$ cat config.mk
export PLATFORM = asap7
export DESIGN_NAME = mips_avalon_arbiter
export DESIGN_NICKNAME = d
export VERILOG_FILES = /design/src/rtl/mips_bus_pkg.sv /design/src/rtl/mips_avalon_arbiter.sv
export SDC_FILE = /design/constraint.sdc
export NUM_CORES = 1
export LEC_CHECK = 0
export BUFFER_PORTS_ARGS = -buffer_cell BUFx2_ASAP7_75t_R
export CAP_MARGIN = 40
export CORE_UTILIZATION = 50
export CORNER = BC
export CTS_BUF_LIST = BUFx16f_ASAP7_75t_R
export CTS_CLUSTER_DIAMETER = 10
export DETAILED_ROUTE_END_ITERATION = 10
export PLACE_DENSITY = 0.8
export SYNTH_ARGS = -nofsm -noshare
export SYNTH_HDL_FRONTEND = slang
export SYNTH_SLANG_ARGS = --single-unit
$ cat constraint.sdc
# times in ps, capacitances in fF
create_clock -name clk -period 340 [get_ports clk]
set_clock_uncertainty 20 [all_clocks]
set_input_delay 68 -clock clk [delete_from_list [all_inputs] [get_ports clk]]
set_output_delay 68 -clock clk [all_outputs]
set_load 1 [all_outputs]
$ cat src/rtl/mips_bus_pkg.sv
`default_nettype none
// ============================================================================
// Module      : mips_bus_pkg
// Description : Shared types and constants for the mips_cpu_bus memory port:
//               arbiter state encoding, requester identifiers and the
//               all-lanes byte-enable constant.
// Revision    : 1.0 - initial release
// ============================================================================
package mips_bus_pkg;

  // Arbiter sequencing states; explicit width keeps the encoding fixed.
  typedef enum logic [1:0] {
    IDLE = 2'd0,
    BUS  = 2'd1,
    ACK  = 2'd2
  } arb_state_t;

  // Identifies which internal requester owns the current bus transaction.
  typedef enum logic {
    REQ_I = 1'b0,
    REQ_D = 1'b1
  } req_id_t;

  // Widest byte-enable vector supported; users slice the low BE_W bits.
  localparam int unsigned MAX_BE_W = 16;
  localparam logic [MAX_BE_W-1:0] BE_ALL = '1;

  // Starvation counter width; covers STARVE_LIMIT values 1..15.
  localparam int unsigned STARVE_CNT_W = 4;

endpackage : mips_bus_pkg
`default_nettype wire

$ cat src/rtl/mips_avalon_arbiter.sv
`default_nettype none
// ============================================================================
// Module      : mips_avalon_arbiter
// Description : Shares one Avalon-MM master port between instruction fetch
//               (I) and load/store data (D). One transaction at a time,
//               level req / one-cycle ack handshake, fixed D-over-I priority
//               with a starvation override that forces an I grant after
//               STARVE_LIMIT consecutive D grants while I is waiting.
// Revision    : 1.0 - initial release
// ============================================================================
module mips_avalon_arbiter
  import mips_bus_pkg::*;
#(
  parameter int unsigned ADDR_W       = 32,
  parameter int unsigned DATA_W       = 32,
  parameter int unsigned STARVE_LIMIT = 4
) (
  input  logic                clk,
  input  logic                reset,

  // instruction fetch requester
  input  logic                i_req,
  input  logic [ADDR_W-1:0]   i_addr,
  output logic                i_ack,
  output logic [DATA_W-1:0]   i_rdata,

  // load/store requester
  input  logic                d_req,
  input  logic                d_write,
  input  logic [ADDR_W-1:0]   d_addr,
  input  logic [DATA_W-1:0]   d_wdata,
  input  logic [DATA_W/8-1:0] d_byteen,
  output logic                d_ack,
  output logic [DATA_W-1:0]   d_rdata,

  // Avalon-MM master
  output logic [ADDR_W-1:0]   address,
  output logic                read,
  output logic                write,
  output logic [DATA_W-1:0]   writedata,
  output logic [DATA_W/8-1:0] byteenable,
  input  logic                waitrequest,
  input  logic [DATA_W-1:0]   readdata
);

  localparam int unsigned             BE_W    = DATA_W / 8;
  localparam logic [STARVE_CNT_W-1:0] C_LIMIT = STARVE_CNT_W'(STARVE_LIMIT);

  arb_state_t              r_state;
  req_id_t                 r_owner;
  logic [STARVE_CNT_W-1:0] r_starve_cnt;

  logic w_starved;
  logic w_grant_d;
  logic w_grant_i;

  // Winner select: D wins unless a waiting fetch has hit the starvation limit.
  always_comb begin
    w_starved = i_req && (r_starve_cnt == C_LIMIT);
    w_grant_d = d_req && !w_starved;
    w_grant_i = i_req && !w_grant_d;
  end

  // Transaction sequencer: grant in IDLE, hold command through stalls in BUS,
  // single-cycle ack and a dead ACK cycle before the next grant.
  always_ff @(posedge clk or negedge reset) begin
    if (!reset) begin
      r_state      <= IDLE;
      r_owner      <= REQ_I;
      r_starve_cnt <= '0;
      address      <= '0;
      read         <= 1'b0;
      write        <= 1'b0;
      writedata    <= '0;
      byteenable   <= '0;
      i_ack        <= 1'b0;
      d_ack        <= 1'b0;
      i_rdata      <= '0;
      d_rdata      <= '0;
    end else begin
      // acks are single-cycle pulses unless set below
      i_ack <= 1'b0;
      d_ack <= 1'b0;

      case (r_state)
        IDLE: begin
          if (w_grant_d) begin
            address    <= d_addr;
            writedata  <= d_wdata;
            byteenable <= d_byteen;
            read       <= !d_write;
            write      <= d_write;
            r_owner    <= REQ_D;
            r_state    <= BUS;
            // count D wins only while a fetch is left waiting
            if (i_req) begin
              if (r_starve_cnt != C_LIMIT) begin
                r_starve_cnt <= r_starve_cnt + 1'b1;
              end
            end else begin
              r_starve_cnt <= '0;
            end
          end else if (w_grant_i) begin
            address      <= i_addr;
            byteenable   <= BE_ALL[BE_W-1:0];
            read         <= 1'b1;
            write        <= 1'b0;
            r_owner      <= REQ_I;
            r_state      <= BUS;
            r_starve_cnt <= '0;
          end else begin
            r_starve_cnt <= '0;
          end
        end

        BUS: begin
          if (!waitrequest) begin
            read  <= 1'b0;
            write <= 1'b0;
            if (read) begin
              if (r_owner == REQ_I) begin
                i_rdata <= readdata;
              end else begin
                d_rdata <= readdata;
              end
            end
            if (r_owner == REQ_I) begin
              i_ack <= 1'b1;
            end else begin
              d_ack <= 1'b1;
            end
            r_state <= ACK;
          end
        end

        ACK: begin
          r_state <= IDLE;
        end

        default: begin
          r_state <= IDLE;
        end
      endcase
    end
  end

endmodule : mips_avalon_arbiter
`default_nettype wire

Yosys cells after proc, flatten, opt, wreduce, memory -nomap -nowiden

Cells that the tools add are included.

Add/subtract/negate cells: 1
Equal/unequal tests: 6
Mux-type cells: 25
Bitwise logic cells: 2
Reductions and logical operators: 16

Operators by type and width:

| cell                                                                     | number |
|---|---|
| 32-bit two-way mux                                                       | 2 |
| 4-bit two-way mux                                                        | 5 |
| 1-bit two-way mux                                                        | 12 |
| 2-bit AND reduction                                                      | 4 |
| 4-bit AND reduction                                                      | 2 |
| 2-bit two-way mux                                                        | 3 |
| 4-bit by 1-bit adder with 4-bit output (second input constant)           | 1 |
| 4-bit by 3-bit equality test with 1-bit output (second input constant)   | 1 |
| 4-bit by 3-bit inequality test with 1-bit output (second input constant) | 1 |
| 1-bit case mux with 2 select lines                                       | 2 |
| 2-bit case mux with 2 select lines                                       | 1 |
| 2-bit nonzero test                                                       | 2 |
| 1-bit logical AND                                                        | 3 |
| 1-bit zero test                                                          | 3 |
| 3-bit by 2-bit inequality test with 1-bit output (second input constant) | 1 |
| 3-bit inequality test (second input constant)                            | 1 |
| 3-bit AND reduction                                                      | 1 |
| 2-bit by 1-bit equality test with 1-bit output (second input constant)   | 1 |
| 2-bit zero test                                                          | 1 |
| 2-bit inequality test (second input constant)                            | 1 |
| 1-bit inverter                                                           | 2 |

Register bits after elaboration: 143
Bits of input ports: 138
Output and inout port bits: 136
Logic and storage cells: 62

Logic depth before layout (Yosys ltp)

Gate-level depths: netlist (run 1).

Depth after elaboration: 9
Mapped depth: 7
Depth with buffers taken out: 4

Least setup slack after synthesis (run 1)

No wires, ideal clock.

Path type: input to register
Start: input d_req
End: register writedata[12]
Library setup time: 14.6 ps
Data arrival time: 183.3 ps
Required time: 305.4 ps
Path slack: 122.1 ps
Stages: 6
Buffers on the path: 3
Cells stage by stage: BUFx2 NAND3x1 AO31x2 BUFx6f BUFx4f OA21x2

Cells in the longest elaborated chain, start to end: 2

Ends and longest elaborated chain:

| element                              | line                      | text |
|---|---|---|
| start: declaration                   | mips_avalon_arbiter.sv:28 | `input logic d_req,` |
| 1-bit logical AND                    | mips_avalon_arbiter.sv:60 | `w_grant_d = d_req && !w_starved;` |
| 2-bit AND reduction (no source line) | -                         |  |
| end signal: assignment               | mips_avalon_arbiter.sv:89 | `writedata <= d_wdata;` |
| end: declaration                     | mips_avalon_arbiter.sv:40 | `output logic [DATA_W-1:0] writedata,` |

No other way between the ends.
A chain may end at the register's enable or synchronous reset.

Worst setup path in the final report (run 1)

Start: register r_state[1]
End: register address[24]

Cells in the longest elaborated chain, start to end: 2

Ends and longest elaborated chain:

| element                              | line                       | text |
|---|---|---|
| start: declaration                   | mips_avalon_arbiter.sv:49  | `arb_state_t r_state;` |
| start signal: assignment             | mips_avalon_arbiter.sv:68  | `r_state <= IDLE;` |
| start signal: assignment             | mips_avalon_arbiter.sv:94  | `r_state <= BUS;` |
| start signal: assignment             | mips_avalon_arbiter.sv:109 | `r_state <= BUS;` |
| 2-bit zero test                      | mips_avalon_arbiter.sv:85  | `case (r_state)` |
| 2-bit AND reduction (no source line) | -                          |  |
| end signal: assignment               | mips_avalon_arbiter.sv:88  | `address <= d_addr;` |
| end signal: assignment               | mips_avalon_arbiter.sv:104 | `address <= i_addr;` |
| end: declaration                     | mips_avalon_arbiter.sv:37  | `output logic [ADDR_W-1:0] address,` |

No other way between the ends.

==> key figures, run 1 <==
Status
  – Status: completed

Detailed routing
  – Vias per cell: 6.32
  – Post-DRT Antenna Nets: 0
  – Routed length on M2: 758 um
  – DR DRC count: 0
  – WL/cell: 1.88 um
  – WL final: 2.21 mm
  – M4 WL post-DR: 312 um
  – WL M3: 993 um
  – Vias post-DR: 7443
  – DRT iter0 DRCs: 343
  – DRT Pass-1 Iters: 4

Final layout
  – Layout cell share with drive strength beyond 1: 38.0%
  – P&R area growth vs syn: 34.2%
  – Diode count: 0
  – Nets@finish: 1201
  – Commonest cells after routing, fill and taps aside: BUFx2 (272), INVx1 (145), DFFASRHQNx1 (143), TIEHIx1 (143), OA21x2 (68)
  – Most common cell after layout, fill and taps aside: BUFx2

Power
  – Lkg Pwr: 61.8 nW
  – Pwr Total: 3.52 mW
  – PwrDens: 26900 nW/um^2
  – Peak VDD IR: 7.38 mV

CTS
  – Worst-Skew Late Latency: 46 ps
  – CTS sink count: 143
  – Clock tree buffer depth: 2
  – CTS resizes: 0
  – CTS Buf Count: 17
  – Setup repair bufs after CTS: 0
  – CTS tree: done
  – Root buf cell: BUFx16f
  – Clock Pin Slew Worst Setup and Hold Paths: 10 ps
  – H-Tree Depth: 4
  – CTS Hold Bufs: 0

Die
  – Die Area: 255 um^2
  – Site Rows: 51
  – Die Width: 16.0 um
  – Die H: 16.0 um
  – IO Pins: 274
  – Starting Density: 50.9%
  – Total core area: 192 um^2

Critical path
  – Setup crit end: address[24]
  – CP max stage cell: DFFASRHQNx1
  – CP startpoint kind: flop
  – Max stage delay on crit path: 63 ps
  – CP max FO: 39
  – Reg-to-Reg End: address[24]
  – Reg-to-Reg Start: r_state[1]
  – CP Class: flop to flop
  – CP startpoint: r_state[1]
  – Worst EP arrival: 271 ps
  – Crit. path cell count: 4
  – Worst reg-to-reg path cell count: 4
  – CP required: 349 ps
  – Crit. End Element: flop
  – Top cell family by delay on the critical path: compound AO/OA/AOI/OAI gates
  – Reg2reg setup slack: 78 ps
  – CP Buf/Inv Count: 0
  – Crit-path cells: AND2x4 -> OA21x2 -> AND3x1 -> AO221x2

Global route
  – Vias in the first global route: 7018
  – Total GRT Usage: 10.6%
  – GR Overflow Total: 0
  – Largest net degree at the start of global routing: 42
  – First-pass GRT wire length: 3.54 mm

Timing
  – Fin. max-slew vios: 0
  – Post-route clock period utilization: 77.0%
  – Worst hold slack: 5.35 ps
  – RSZ-0062 raised after global routing: false
  – Worst slew pin tran: 153 ps
  – Setup-failing EPs final: 0
  – Setup TNS: 0 ps
  – Final Hold Viols: 0
  – Fmax: 3.82 GHz
  – Tmin final: 262 ps
  – Slew margin rel.: 52.1%

Yosys
  – Syn. warnings: 1
  – Cell area after synthesis: 97.6 um^2
  – Mapped Cells: 661
  – Sequential share of the synthesized area: 55.5%
  – Synth cell types: 29
  – Syn Area/Cell: 0.148 um^2
  – Synthesized flop and latch total: 143

Place
  – HPWL after detailed placement: 1.67 mm
  – Routability cong.: 0.562
  – Port bufs: 273

Min path
  – Hold crit path type: input port to async pin

Job
  – Max Cap Viol: 0
## worst min path at each step
stage,start,to,depth (start not counted)
finish,reset,i_rdata[2],1
global route,reset,i_rdata[2],1
CTS,reset,i_rdata[2],1
detailed placement,r_owner,r_owner,1
global placement,r_owner,r_owner,1
floorplan,r_owner,r_owner,1
## cells by family (layout without fill, tap and decap cells)
family	Yosys count	in the layout	share of synthesized area, %
simple gates	181	181	16.5
buf+inv	188	461	10.8
compound gates	147	147	17.0
xor+xnor	1	1	0.164
flops	143	143	55.5
other cells	1	143	0.0448
## synthesized netlist by cell type
cell / instances / share of area, %
NOR2x1: 35 / 3.1
NAND2x1: 67 / 6.0
OA22x2: 4 / 0.60
OA31x2: 1 / 0.22
AO31x2: 2 / 0.48
AND2x4: 1 / 0.15
OA21x2: 68 / 7.1
NAND3x1: 1 / 0.16
OR4x1: 2 / 0.21
AO21x1: 38 / 3.4
AND2x2: 2 / 0.18
OAI21x1: 1 / 0.12
OA211x2: 1 / 0.12
TIEHIx1: 1 / 0.045
BUFx3: 10 / 0.90
BUFx4f: 4 / 0.48
BUFx6f: 9 / 1.3
AND3x1: 67 / 6.0
OR5x1: 1 / 0.12
AND4x1: 3 / 0.31
INVx1: 143 / 6.4
XOR2x2: 1 / 0.16
DFFASRHQNx1: 143 / 56
BUFx2: 21 / 1.6
AO221x2: 10 / 1.6
NOR2x2: 1 / 0.15
INVx2: 1 / 0.060
OR3x1: 1 / 0.090
AO221x1: 22 / 3.3
## sequential cells by signal (all words and copies together), names as in the netlist, 2 cells and up
signal        cells
writedata        32
i_rdata          32
r_state           2
r_starve_cnt      4
byteenable        4
address          32
d_rdata          32
## final cells by class
| class | instances | area, um^2 |
|---|---|---|
| Clock buffer | 17 | 5.45 |
| Clock inverter | 15 | 1.39 |
| Fill cell | 1019 | 60.8 |
| Inverter | 144 | 6.31 |
| Multi-Input combinational cell | 329 | 32.9 |
| Sequential cell | 143 | 54.2 |
| Tap cell | 102 | 2.97 |
| Tie cell | 143 | 6.25 |
| Timing Repair Buffer | 285 | 21.5 |
## through the flow
stage	util [%]	cells	worst slack [ps]	instance area, um^2
2_1_floorplan	-	803	122	104
3_3_place_gp	64.6	1145	85.0	124
3_5_place_dp	64.7	1146	82.8	124
4_1_cts	68.3	1178	87.2	131
5_1_grt	68.3	1178	75.1	131
6_report	68.3	1178	78.3	131
## power by group
part / internal, mW / switching (mW) / leakage (nW)
Combinational: 0.780 / 0.650 / 38.5
Sequential: 1.10 / 0.210 / 17.0
Clock: 0.478 / 0.303 / 6.37
Total: 2.36 / 1.16 / 61.8
## metal layers
| metal | vias up | GRT usage [%] | part of all wire, % |
|---|---|---|---|
| M1 | 2767 | - | - |
| M2 | 3913 | 24.1 | 34 |
| M3 | 603 | 19.1 | 45 |
| M4 | 160 | 4.85 | 14 |
| M5 | 0 | 4.66 | 6.6 |
| M6 | 0 | 0 | 0 |
| M7 | - | 0 | 0 |
(Power assumes the default switching activity.)
==> run 2, diff against run 1 <==
- clock period: 340 -> 270 ps (I/O delays scaled with it)
==> key figures, run 2 (synthesis gave the netlist of run 1 again) <==
CTS
  – H-Tree Depth: 4 (unchanged)
  – CTS Buf Count: 17 (unchanged)
  – Setup repair bufs after CTS: 0 (unchanged)
  – Worst-Skew Late Latency: 46 ps (about the same)
  – Root buf cell: BUFx16f
  – CTS sink count: 143 (unchanged)
  – Clock tree buffer depth: 2 (unchanged)
  – Clock Pin Slew Worst Setup and Hold Paths: 9 ps (about the same)
  – CTS tree: done

Detailed routing
  – WL/cell: 1.87 um (-0.62%)
  – Routed length on M2: 750 um (-1.1%)
  – WL M3: 992 um (-0.10%)
  – Vias per cell: 6.30 (-0.31%)
  – WL final: 2.24 mm (+1.4%)
  – Post-DRT Antenna Nets: 0 (unchanged)
  – M4 WL post-DR: 325 um (+4.2%)
  – DRT iter0 DRCs: 190 (-45%)
  – Vias post-DR: 7571 (+1.7%)
  – DRT Pass-1 Iters: 4 (unchanged)
  – DR DRC count: 0 (unchanged)

Critical path
  – Reg2reg setup slack: 44 ps (-34 ps)
  – CP startpoint: r_starve_cnt[0]
  – Worst EP arrival: 236 ps (-35 ps)
  – Reg-to-Reg End: address[22]
  – Crit. End Element: flop
  – Worst reg-to-reg path cell count: 4 (unchanged)
  – CP required: 280 ps (-69 ps)
  – CP max FO: 32 (-18%)
  – Reg-to-Reg Start: r_starve_cnt[0]
  – CP startpoint kind: flop
  – CP Class: flop to flop

Power
  – Lkg Pwr: 63.0 nW (+1.9%)
  – PwrDens: 33600 nW/um^2 (+25%)
  – Peak VDD IR: 10.3 mV (+40%)
  – Pwr Total: 4.46 mW (+27%)

Global route
  – GR Overflow Total: 0 (unchanged)
  – Total GRT Usage: 10.7% (+0.090 points)
  – First-pass GRT wire length: 3.53 mm (-0.31%)
  – Largest net degree at the start of global routing: 50 (+19%)
  – Vias in the first global route: 7152 (+1.9%)

Timing
  – RSZ-0062 raised after global routing: false
  – Slew margin rel.: 59.3% (+7.2 points)
  – Post-route clock period utilization: 83.7% (+6.7 points)
  – Setup TNS: 0 ps (unchanged)
  – Fin. max-slew vios: 0 (unchanged)
  – Final Hold Viols: 3 (+3)
  – Final worst setup slack: 44.0 ps (-34.3 ps)
  – Fmax: 4.42 GHz (+16%)
  – Worst hold slack: -0.479 ps (-5.83 ps)
  – Worst slew pin tran: 130 ps (-22.9 ps)
  – Setup-failing EPs final: 0 (unchanged)
  – Tmin final: 226 ps (-35.7 ps)

Die
  – Starting Density: 50.9% (unchanged)
  – IO Pins: 274 (unchanged)
  – Site Rows: 51 (unchanged)
  – Total core area: 192 um^2 (unchanged)
  – Die Area: 255 um^2 (unchanged)
  – Die Width: 16.0 um (unchanged)
  – Die H: 16.0 um (unchanged)

Final layout
  – Nets@finish: 1225 (+2.0%)
  – P&R area growth vs syn: 35.8%
  – Commonest cells after routing, fill and taps aside: BUFx2 (291), INVx1 (145), DFFASRHQNx1 (143), TIEHIx1 (143), OA21x2 (68)
  – Design Area, Final: 133 um^2 (+1.2%)
  – Diode count: 0 (unchanged)
  – Layout cell share with drive strength beyond 1: 39.4% (+1.4 points)
  – Most common cell after layout, fill and taps aside: BUFx2

Status
  – Failing checks: hold timing
  – Status: complete, but fails checks

Min path
  – Hold crit path type: input port to async pin

Place
  – Placed cell area: 125 um^2 (+0.26%)
  – HPWL after detailed placement: 1.68 mm (+0.29%)
  – Post-Place Setup Slack: 49.9 ps (-32.9 ps)
  – Routability cong.: 0.571 (+1.6%)
  – Port bufs: 273 (unchanged)

Job
  – Max Cap Viol: 0 (unchanged)
-- run 2: through the flow --
stage / std cells / util (%)
after floorplan: 803 / -
after global placement: 1151 / 64.9
after detailed placement: 1151 / 64.9
after CTS: 1202 / 69.1
after global routing: 1202 / 69.1
final: 1202 / 69.1
-- run 2: worst max path at each step --
stage | to | slack (ps) | depth (start not counted)
2_1_floorplan | writedata[12] | 66 | 6
3_3_place_gp | address[18] | 52 | 5
3_5_place_dp | address[22] | 50 | 5
4_1_cts | address[22] | 50 | 4
5_1_grt | address[16] | 41 | 4
6_report | address[22] | 44 | 4
-- run 2: area by class of cell --
type                    instances  area, um^2
repair buffers                309        23.3
inverters                     144        6.31
flip-flops and latches        143        54.2
tie cells                     143        6.25
multi-input cells             329        32.9
well taps                     102        2.97
fillers                       949        59.3
clock buffers                  17        5.45
clock inverters                15        1.20
-- run 2: report_power, final --
group,internal [mW],total (mW),switching [mW]
Combinational,0.996,1.82,0.823
Sequential,1.38,1.65,0.267
Clock,0.603,0.987,0.384
Total,2.98,4.46,1.47
-- run 2: critical path: stages (launching register included) --
cell         delay [ps]
DFFASRHQNx1          58
AND3x1               29
AO31x2               43
AND3x1               27
AO221x2              16
-- run 2: routing by layer --
| metal | share of wire [%] | global-route usage (%) |
|---|---|---|
| M6 | 0 | 0 |
| M4 | 14 | 5.07 |
| M3 | 44 | 19.0 |
| M5 | 7.8 | 5.56 |
| M2 | 33 | 23.7 |
| M7 | 0 | 0 |
-- run 2: repair_timing --
item / 4_1_cts / 5_1_grt
endpoints found under the hold margin: 19 / 0
hold buffers: 19 / 0
resized for setup: 0 / 0
==> run 3, diff against run 2 <==
- CORE_UTILIZATION: 50 -> 46
- PLACE_DENSITY: 0.8 -> 0.78
- clock period: 270 -> 190 ps (I/O delays scaled with it)
==> key figures, run 3 (synthesis gave the netlist of run 1 again) <==
Status
  – Status: complete, but fails checks
  – Failing checks: setup timing

Detailed routing
  – Post-DRT Antenna Nets: 0 (unchanged)
  – DRT Pass-1 Iters: 4 (unchanged)
  – DRT iter0 DRCs: 270 (+42%)
  – DR DRC count: 0 (unchanged)
  – WL/cell: 1.86 um (-0.16%)
  – Vias post-DR: 8885 (+17%)
  – WL final: 2.68 mm (+20%)
  – Vias per cell: 6.17 (-2.0%)

Die
  – IO Pins: 274 (unchanged)
  – Die Width: 16.6 um (+3.7%)
  – Total core area: 208 um^2 (+8.4%)
  – Starting Density: 47.0% (-3.9 points)
  – Site Rows: 53 (+3.9%)
  – Die Area: 274 um^2 (+7.6%)
  – Die H: 16.6 um (+3.7%)

Final layout
  – Diode count: 0 (unchanged)
  – P&R area growth vs syn: 59.0%
  – Commonest cells after routing, fill and taps aside: BUFx2 (475), INVx1 (144), DFFASRHQNx1 (143), TIEHIx1 (143), OA21x2 (68)
  – Nets@finish: 1459 (+19%)
  – Layout cell share with drive strength beyond 1: 51.6% (+12 points)
  – Most common cell after layout, fill and taps aside: BUFx2
  – Utilization after layout: 74.6% (+5.6 points)

Power
  – Peak VDD IR: 13.8 mV (+34%)
  – PwrDens: 44200 nW/um^2 (+31%)
  – Lkg Pwr: 81.9 nW (+30%)

Timing
  – Fmax: 5.01 GHz (+13%)
  – Slew margin rel.: 79.7% (+20 points)
  – Fin. max-slew vios: 0 (unchanged)
  – Post-route clock period utilization: 105% (+21 points)
  – Worst slew pin tran: 65.1 ps (-65.2 ps)
  – Tmin final: 200 ps (-26.2 ps)
  – RSZ-0062 raised after global routing: true
  – Final Hold Viols: 0 (-3)
  – Setup-failing EPs final: 82 (+82)
  – Final worst setup slack: -9.77 ps (-53.8 ps)

Critical path
  – CP required: 208 ps (-72 ps)
  – Worst EP arrival: 218 ps (-18 ps)
  – CP startpoint kind: flop
  – Most used cell along the critical path: BUFx3
  – CP max stage cell: DFFASRHQNx1
  – CP max FO: 16 (-50%)
  – Max stage delay on crit path: 44 ps (-13 ps)
  – Crit-path cells: BUFx3 -> BUFx3 -> AND4x2 -> BUFx6f -> BUFx12f -> NOR2x1 -> AO21x1
  – CP Class: flop to flop
  – Crit. End Element: flop

CTS
  – Root buf cell: BUFx16f
  – Worst-Skew Late Latency: 46 ps (about the same)
  – CTS sink count: 143 (unchanged)
  – Clock Pin Slew Worst Setup and Hold Paths: 10 ps (about the same)
  – CTS tree: done
  – Clock tree buffer depth: 2 (unchanged)
  – CTS Buf Count: 17 (unchanged)
  – H-Tree Depth: 4 (unchanged)

Global route
  – First-pass GRT wire length: 4.03 mm (+14%)
  – Largest net degree at the start of global routing: 40 (-20%)
  – Total GRT Usage: 11.1% (+0.43 points)
  – GR Overflow Total: 0 (unchanged)
  – Vias in the first global route: 8393 (+17%)

Min path
  – Hold crit path type: input port to flop

Place
  – Routability cong.: 0.565 (-1.1%)
  – HPWL after detailed placement: 1.72 mm (+2.4%)
  – Port bufs: 273 (unchanged)
  – Post-Place Setup Slack: -4.23 ps (-54.1 ps)

Job
  – Max Cap Viol: 0 (unchanged)
[run 3: layout make-up]
cell class | instances | area [um^2]
multi-input cells | 330 | 34.2
flip-flops and latches | 143 | 54.2
clock inverters | 15 | 1.98
repair buffers | 542 | 43.6
inverters | 144 | 6.31
fillers | 958 | 52.7
clock buffers | 17 | 5.45
well taps | 106 | 3.09
tie cells | 143 | 6.25
[run 3: power by group]
group          switching (mW)  total [mW]  internal [mW]
Clock                   0.573        1.44          0.865
Sequential              0.388        2.35           1.97
Combinational            1.33        3.06           1.74
Total                    2.29        6.85           4.57
[run 3: through the flow]
step           TNS (ps)  area, um^2  hold WS, ps  power (mW)  instances
2_1_floorplan     -5.35         104         1.10        4.14        803
3_3_place_gp      -21.3         128         24.0        5.03       1182
3_5_place_dp      -57.6         128         23.8        5.06       1182
4_1_cts            -140         150       0.0158        6.61       1418
5_1_grt            -890         155       0.0348        7.06       1440
6_report           -430         155         3.03        6.85       1440
[run 3: path summary, 6_finish.rpt]
| kind | end | from | slack [ps] | depth (start not counted) |
|---|---|---|---|---|
| worst min-delay path | d_rdata[7] | readdata[7] | 3 | 3 |
| min in group asynchronous | i_rdata[27] | reset | 13 | 4 |
| worst min register to register | writedata[4] | writedata[4] | 28 | 2 |
| worst max register to register | i_rdata[19] | r_state[1] | -10 | 7 |
| worst max-delay path | i_rdata[19] | r_state[1] | -10 | 7 |
| max in group asynchronous | i_rdata[0] | reset | 106 | 4 |
[run 3: worst max-delay path: cells and delay by family (launching register included)]
| kind | cells | cell delay, ps |
|---|---|---|
| simple gates | 2 | 38 |
| buf+inv | 4 | 66 |
| compound gates | 1 | 18 |
| flops | 1 | 44 |
[run 3: routing by layer]
metal	wire, um	vias to the layer above	share of wire, %	track usage [%]
M7	0	-	0	0
M6	0	0	0	0
M5	130	0	4.8	4.27
M4	368	157	14	4.53
M3	1310	807	49	21.6
M2	873	4635	33	24.4
M1	-	3286	-	-
[run 3: timing repair]
action                                  4_1_cts  5_1_grt
pin swaps                                     8       10
endpoints found under the setup margin       72      130
endpoints found under the hold margin       152        1
cloned                                        1       14
gates resized for setup                       6       61
hold buffers                                203        1
setup buffers                                 0        7
